**src/rtl/axis_mac_lanes_pkg.sv**
```systemverilog
// Shared widths and conv TUSER bit positions for the lane-parallel MAC stage.
package axis_mac_lanes_pkg;

  localparam int unsigned WORD_WIDTH     = 8;
  localparam int unsigned ACC_WIDTH      = 24;
  localparam int unsigned PROD_WIDTH     = 2 * WORD_WIDTH;
  localparam int unsigned TUSER_WIDTH    = 16;
  localparam int unsigned I_IS_SUM_START = 0;
  localparam int unsigned I_IS_CIN_LAST  = 1;
  localparam int unsigned I_IS_CONFIG    = 2;

  function automatic int unsigned prod_width(input int unsigned word_width);
    return 2 * word_width;
  endfunction

endpackage

```
**src/rtl/axis_mac_lanes_mac_lane.sv**
```systemverilog
// One MAC lane: registered signed product followed by a wrapping accumulator.
module mac_lane
  import axis_mac_lanes_pkg::*;
#(
  parameter int unsigned WORD_W = WORD_WIDTH,
  parameter int unsigned ACC_W  = ACC_WIDTH
) (
  input  logic              clk,
  input  logic              rst_n,
  input  logic              ce,
  input  logic              v1,
  input  logic              sum_start,
  input  logic              is_config,
  input  logic [WORD_W-1:0] pixel,
  input  logic [WORD_W-1:0] weight,
  output logic [ACC_W-1:0]  acc_next
);

  localparam int unsigned PW = prod_width(WORD_W);

  logic signed [PW-1:0]    prod_c;
  logic        [PW-1:0]    prod1;
  logic signed [ACC_W-1:0] prod_ext;
  logic        [ACC_W-1:0] acc;
  logic        [ACC_W-1:0] base;

  assign prod_c   = $signed(pixel) * $signed(weight);
  assign prod_ext = $signed(prod1);
  assign base     = sum_start ? '0 : acc;
  assign acc_next = base + prod_ext;

  always_ff @(posedge clk or negedge rst_n) begin
    if (!rst_n) begin
      prod1 <= '0;
      acc   <= '0;
    end else if (ce) begin
      prod1 <= prod_c;
      if (v1 && !is_config) acc <= acc_next;
    end
  end

endmodule

```
**src/rtl/axis_mac_lanes.sv**
```systemverilog
// Lane-parallel signed MAC over the conv-input stream; emits one beat per channel sum.
module axis_mac_lanes #(
  parameter int unsigned LANES          = 8,
  parameter int unsigned WORD_WIDTH     = axis_mac_lanes_pkg::WORD_WIDTH,
  parameter int unsigned ACC_WIDTH      = axis_mac_lanes_pkg::ACC_WIDTH,
  parameter int unsigned TUSER_WIDTH    = axis_mac_lanes_pkg::TUSER_WIDTH,
  parameter int unsigned I_IS_SUM_START = axis_mac_lanes_pkg::I_IS_SUM_START,
  parameter int unsigned I_IS_CIN_LAST  = axis_mac_lanes_pkg::I_IS_CIN_LAST,
  parameter int unsigned I_IS_CONFIG    = axis_mac_lanes_pkg::I_IS_CONFIG
) (
  input  logic                        aclk,
  input  logic                        aresetn,
  output logic                        s_axis_tready,
  input  logic                        s_axis_tvalid,
  input  logic                        s_axis_tlast,
  input  logic [TUSER_WIDTH-1:0]      s_axis_tuser,
  input  logic [LANES*WORD_WIDTH-1:0] s_axis_pixels_tdata,
  input  logic [LANES*WORD_WIDTH-1:0] s_axis_weights_tdata,
  input  logic                        m_axis_tready,
  output logic                        m_axis_tvalid,
  output logic                        m_axis_tlast,
  output logic [TUSER_WIDTH-1:0]      m_axis_tuser,
  output logic [LANES*ACC_WIDTH-1:0]  m_axis_tdata
);

  logic                       ce;
  logic                       v1;
  logic                       last1;
  logic [TUSER_WIDTH-1:0]     user1;
  logic                       emit;
  logic [LANES*ACC_WIDTH-1:0] sums;

  // Whole pipeline stalls together, so the output register never drops a beat.
  assign ce            = !m_axis_tvalid || m_axis_tready;
  assign s_axis_tready = ce;
  assign emit          = v1 && !user1[I_IS_CONFIG] && user1[I_IS_CIN_LAST];

  for (genvar i = 0; i < LANES; i++) begin : g_lane
    mac_lane #(
      .WORD_W (WORD_WIDTH),
      .ACC_W  (ACC_WIDTH)
    ) u_lane (
      .clk       (aclk),
      .rst_n     (aresetn),
      .ce        (ce),
      .v1        (v1),
      .sum_start (user1[I_IS_SUM_START]),
      .is_config (user1[I_IS_CONFIG]),
      .pixel     (s_axis_pixels_tdata[i*WORD_WIDTH +: WORD_WIDTH]),
      .weight    (s_axis_weights_tdata[i*WORD_WIDTH +: WORD_WIDTH]),
      .acc_next  (sums[i*ACC_WIDTH +: ACC_WIDTH])
    );
  end

  always_ff @(posedge aclk or negedge aresetn) begin
    if (!aresetn) begin
      v1            <= 1'b0;
      last1         <= 1'b0;
      user1         <= '0;
      m_axis_tvalid <= 1'b0;
      m_axis_tlast  <= 1'b0;
      m_axis_tuser  <= '0;
      m_axis_tdata  <= '0;
    end else if (ce) begin
      v1            <= s_axis_tvalid;
      user1         <= s_axis_tuser;
      last1         <= s_axis_tlast;
      m_axis_tvalid <= emit;
      if (emit) begin
        m_axis_tdata <= sums;
        m_axis_tuser <= user1;
        m_axis_tlast <= last1;
      end
    end
  end

endmodule

```
**config.mk**
```make
export PLATFORM = ihp-sg13g2
export DESIGN_NAME = axis_mac_lanes
export DESIGN_NICKNAME = d
export VERILOG_FILES = /design/src/rtl/axis_mac_lanes_pkg.sv /design/src/rtl/axis_mac_lanes_mac_lane.sv /design/src/rtl/axis_mac_lanes.sv
export SDC_FILE = /design/constraint.sdc
export NUM_CORES = 2
export LEC_CHECK = 0
export BUFFER_PORTS_ARGS = -buffer_cell sg13g2_buf_2
export CAP_MARGIN = 20
export CELL_PAD_IN_SITES_DETAIL_PLACEMENT = 0
export CELL_PAD_IN_SITES_GLOBAL_PLACEMENT = 1
export CORE_MARGIN = 22
export CORE_UTILIZATION = 49
export CTS_BUF_LIST = sg13g2_buf_2 sg13g2_buf_4 sg13g2_buf_8
export DETAILED_ROUTE_END_ITERATION = 6
export GPL_TIMING_DRIVEN = 0
export HOLD_SLACK_MARGIN = 0.05
export PLACE_DENSITY_LB_ADDON = 0.2
export SYNTH_ARGS = -nofsm -noshare
export SYNTH_HDL_FRONTEND = slang
export SYNTH_SLANG_ARGS = --single-unit
```
**constraint.sdc**
```tcl
create_clock -name aclk -period 3.3 [get_ports aclk]
set_input_delay 0.33 -clock aclk [delete_from_list [all_inputs] [get_ports aclk]]
set_output_delay 0.33 -clock aclk [all_outputs]
set_load 0.05 [all_outputs]
```
# After elaboration in Yosys (flattened, before gate mapping)
# Cells that the tools add are included.
totals:
  ff_bits: 548
  in_bits: 149
  output_inout_bits: 211
  elab_cells: 54
op_classes:
  addsub: 8
  mul: 8
  n_mux: 8
  n_reduce_logical: 7
ops:
  columns: ["cell", "n"]
  rows:
  - ["$add 24x24->24", 8]
  - ["$mux 24", 8]
  - ["$mul 8x8->16", 8]
  - ["$reduce_and 2->1", 2]
  - ["$logic_and 1x1->1", 2]
  - ["$logic_not 1->1", 2]
  - ["$logic_or 1x1->1", 1]

# Depth between registers and ports, before layout
depth:
  depth_word: 4
  ltp_mapped: 28
  depth_no_buf: 19

# Modules after synthesis
# Synthesis repeated with hierarchy kept, for this count alone.
hier_totals:
  cells_unflattened: 8260
  hier_area_um2: 109422.5
modules_own_cells:
  columns: ["mod", "n_inst", "cells_each", "area_per_inst_um2", "seq_area_each_um2"]
  rows:
  - ["mac_lane", 8, 972, 11692.6, 1959.6]
  - ["axis_mac_lanes", 1, 484, 15881.4, 11169.4]

# Worst setup path before layout
# OpenSTA, ideal clock, no wires.
synth_timing:
  path_type: "input port to flip-flop"
  from: "input port s_axis_weights_tdata[18]"
  to: "register g_lane[2].u_lane.prod1[13]"
  setup_ps: 126
  t_arrival_ps: 2906
  t_required_ps: 3174
  path_slack_ps: 268
  path_stages: 25
  path_buffers: 8
  path_cell_list: "buf_4 buf_8 buf_2 nand4_1 buf_1 o21ai_1 a21o_1 buf_1 xor2_1 mux2_2 a21oi_1 a21o_1 buf_2 o21ai_1 a221oi_1 buf_2 nand2b_2 a21o_1 o21ai_1 a221oi_1 buf_4 nand2_2 o21ai_1 xnor2_1 o21ai_1"
synth_between:
  elab_chain_len: 1
synth_lines:
  columns: ["element", "line", "source"]
  rows:
  - ["start: declaration", "axis_mac_lanes.sv:18", "input logic [LANES*WORD_WIDTH-1:0] s_axis_weights_tdata,"]
  - ["$mul 8x8->16", "axis_mac_lanes_mac_lane.sv:27", "assign prod_c = $signed(pixel) * $signed(weight);"]
  - ["end signal: assignment", "axis_mac_lanes_mac_lane.sv:37", "prod1 <= prod_c;"]
  - ["end: declaration", "axis_mac_lanes_mac_lane.sv:22", "logic [PW-1:0] prod1;"]
# Every way passes these cells.
# A chain may end at the register's enable or synchronous reset.

# Worst setup path after layout
layout_timing:
  from: "register user1[0]"
  to: "register m_axis_tdata[18]"
layout_between:
  elab_chain_len: 2
layout_lines:
  columns: ["element", "line", "source"]
  rows:
  - ["start: declaration", "axis_mac_lanes.sv:29", "logic [TUSER_WIDTH-1:0] user1;"]
  - ["start signal: assignment", "axis_mac_lanes.sv:66", "user1 <= s_axis_tuser;"]
  - ["$mux 24", "axis_mac_lanes_mac_lane.sv:29", "assign base = sum_start ? '0 : acc;"]
  - ["$add 24x24->24", "axis_mac_lanes_mac_lane.sv:30", "assign acc_next = base + prod_ext;"]
  - ["end signal: assignment", "axis_mac_lanes.sv:70", "m_axis_tdata <= sums;"]
  - ["end: declaration", "axis_mac_lanes.sv:23", "output logic [LANES*ACC_WIDTH-1:0] m_axis_tdata"]
# Every way passes these cells.

==> results.ini <==
[critical_path]
cp.required_ns = 3.57
crit_chain = buf_2, inv_8, buf_16, buf_4, buf_8, buf_4, buf_8, buf_4, buf_8, buf_8, buf_8, buf_8, buf_4, buf_8, buf_8, buf_8, buf_4, buf_8, buf_8, buf_8, buf_8, buf_8, a22oi_1, mux2_1
arrival_ns = 3.49
crit_path_end_kind = flip-flop
critical-path-slowest-cell = dfrbpq_2
cp-start-kind = flip-flop
crit_top_cell = buf_8
reg2regPathDepth = 24
startpoint = user1[0]
crit_end = m_axis_tdata[18]
rrSetupSlack_ns = 0.08
cp_max_fo = 8
critPathMaxStageDelay_ns = 0.21
rr_endpoint = m_axis_tdata[18]
path_class = reg2reg
path_buf_inv = 22
r2r_start = user1[0]
crit_cells = 24
path_delay_family = buffers and inverters

[global_route]
metal3_usage_pct = 25.6
overflow = 0
grt_pass1_wl_um = 482000
grt_util_all_layers_pct = 15.8
top_usage_layer = Metal2
grt_pass1_vias = 62100
grt_util_metal4_pct = 2.43
antenna_found_initial = 0
gr-usage-metal2_pct = 35.9
grt_max_degree = 17

[synth]
syn_area_per_cell_um2 = 12.1
synth_top_area_cell = dfrbpq_1
netlist_area_mm2 = 0.110
ys_warn_count = 1
synth.ff_latch_count = 548
synth.distinct_cells = 39
synthTopCellsByArea = dfrbpq_1, xnor2_1, o21ai_1, nand2_1, buf_1
netlist.area_leader.share_pct = 24.4
netlist_instances = 9109
synth_top_cells_by_count = nand2_1, o21ai_1, xnor2_1, buf_1, nor2_1
yosys_most_used_dff = dfrbpq_1
yosysSeqAreaShare_pct = 24.4
synth.most_common_cell = nand2_1
synth_fp_nets = 9258

[die]
num_io_pins = 360
n_tap_cell = 0
start_util_pct = 49.2
die_x_um = 518
fp.dieH_um = 518
die_area_mm2 = 0.268
num_rows = 125
core_area_mm2 = 0.224

[sta]
rsz0062_at_grt = true
skew_ns = 0.0220
fin_setup_tns_ns = 0
slew_violations = 0
fin_crit_sh_pct = 97.6
fmax_mhz = 310
max-slew-margin-rel_pct = 71.4
max_slew.worst_pin.slew_ns = 0.716
postLayoutSetupSlackWorst_ns = 0.0779
period_minus_slack_ns = 3.22
hold_slack_ns = 0.137
setup_viol = 0
hold_viol = 0
drv_fanout = 1

[detailed_routing]
drc = 0
antenna_left = 0
avgRoutedWirePerCell_um = 33.5
viasPerCell = 6.61
drt_iter0_drc = 4941
routed-via-count = 67200
wirelength_um = 340000
dr.pass1.iters = 5

[clock_network]
numCtsBuffers = 87
cts.sink_count = 548
insertion_delay_ns = 0.41
clkTransAtPathRegs_ns = 0.04
htreeDepth = 4
ctsRootBufferMaster = buf_8
cts_tree = built
clk_path_buf_depth = 3
ctsHoldBuffers = 0

[power]
p_sw_mw = 18.6
p_int_mw = 25.1
p_clk_share_pct = 9.4
switching_share_pct = 42.5
ir_drop_v = 0.0105
pwr-share-seq_pct = 31.9
power_frac_comb_pct = 58.6
powerDensity_mw_per_mm2 = 354
power_mw = 43.7
power.leakage_nw = 6890

[run_status]
violations = fanout limit
outcome = finished with violations

[final_layout]
nets = 10300
n_fill_cell = 13300
drive_gt1_share_pct = 10.8
n_antenna_cell = 0
final-seq-area_mm2 = 0.0268
stdcell_count = 10200
multi_input_area_mm2 = 0.0705
area_growth_pct = 12.2

[placed_design]
pre_cts_ws_ns = -7.28
dp_cells = 9895
io_buffers = 237
place.gp.congestion = 0.530
post-dp-hpwl_um = 274000

[hold_path]
hold_path.class = in2reg

[flow_run]
drv_cap = 0

-- metal layers --
| metal | wire length [um] | share of wire (%) |
|---|---|---|
| Metal2 | 153000 | 45 |
| Metal3 | 150000 | 44 |
| Metal4 | 33300 | 9.8 |
| Metal5 | 3570 | 1.1 |
-- worst min path at each step --
stage	from	to	slack [ns]	depth (start not counted)
finish	s_axis_tuser[12]	user1[12]	0.14	2
global route	s_axis_tuser[8]	user1[8]	0.06	2
CTS	s_axis_tuser[10]	user1[10]	0.08	2
detailed placement	g_lane[0].u_lane.acc[7]	g_lane[0].u_lane.acc[7]	0.27	2
global placement	m_axis_tuser[2]	m_axis_tuser[2]	0.26	1
floorplan	g_lane[0].u_lane.acc[7]	g_lane[0].u_lane.acc[7]	0.26	2
-- placed cells by master, fill, tap and decap left out, drive strengths merged --
master / n
or2: 157
nor4: 50
inv: 296
nor2: 698
nand2: 1320
o21ai: 1208
dfrbpq: 548
and2: 206
nand4: 84
and3: 40
nor3: 178
mux2: 141
nand3: 216
buf: 2283
or3: 26
or4: 7
nor2b: 198
xor2: 248
a22oi: 224
a221oi: 122
xnor2: 880
a21o: 146
nand3b: 33
a21oi: 620
nand2b: 218
and4: 14
-- final cells by class --
type                       count  share of cell area [%]
buffer                      1227                    10.3
clock buffer                  98                    1.87
clock inverter                 6                  0.0309
inverter                     290                    1.30
multi-input combinational   7034                    57.1
sequential                   548                    21.8
timing repair buffer         958                    7.68
-- flip-flops by register name, indices dropped and copies added (netlist names) --
signal               flops
g_lane.u_lane.acc      192
m_axis_tuser            16
v1                       1
user1                   16
g_lane.u_lane.prod1    128
m_axis_tlast             1
last1                    1
m_axis_tvalid            1
m_axis_tdata           192
-- logic make-up (layout without fill, tap and decap cells) --
family	Yosys count	in the layout	synth area share (%)
AOI/OAI and AO/OA	2320	2320	20.6
DFF	548	548	24.4
buffers and inverters	1527	2579	11.9
muxes	141	141	2.33
xor gates and xnor gates	1128	1128	14.9
and+or+nand+nor	3445	3445	25.8
-- worst reg2reg max path: stages (launching register included) --
cell      delay [ns]
dfrbpq_2        0.21
buf_2           0.12
inv_8           0.08
buf_16          0.11
buf_4           0.12
buf_8           0.12
buf_4           0.13
buf_8           0.11
buf_4           0.12
buf_8           0.11
buf_8           0.11
buf_8           0.12
buf_8           0.11
buf_4           0.12
buf_8           0.12
buf_8           0.10
buf_8           0.11
buf_4           0.14
buf_8           0.12
buf_8           0.12
buf_8           0.13
buf_8           0.11
buf_8           0.11
a22oi_1         0.18
mux2_1          0.16
-- power groups by stage --
stage	Sequential [mW]	Combinational (mW)	Clock [mW]
after floorplan	15.5	16.0	0
after global placement	14.2	23.1	0
after detailed placement	14.0	24.2	0
after CTS	13.9	24.8	4.06
after global routing	14.1	27.7	4.32
final	13.9	25.6	4.13
-- per-stage QoR --
step | area (um^2) | util [%]
after floorplan | 110000 | -
after global placement | 112000 | 50.2
after detailed placement | 116000 | 51.9
after CTS | 122000 | 54.4
after global routing | 123000 | 55.2
final | 123000 | 55.2
-- repair_timing --
action | 4_1_cts | 5_1_grt
pin swaps | 27 | 158
setup endpoints to repair | 382 | 250
gates resized for setup | 337 | 198
setup buffers | 45 | 127
(Power assumes the default switching activity.)
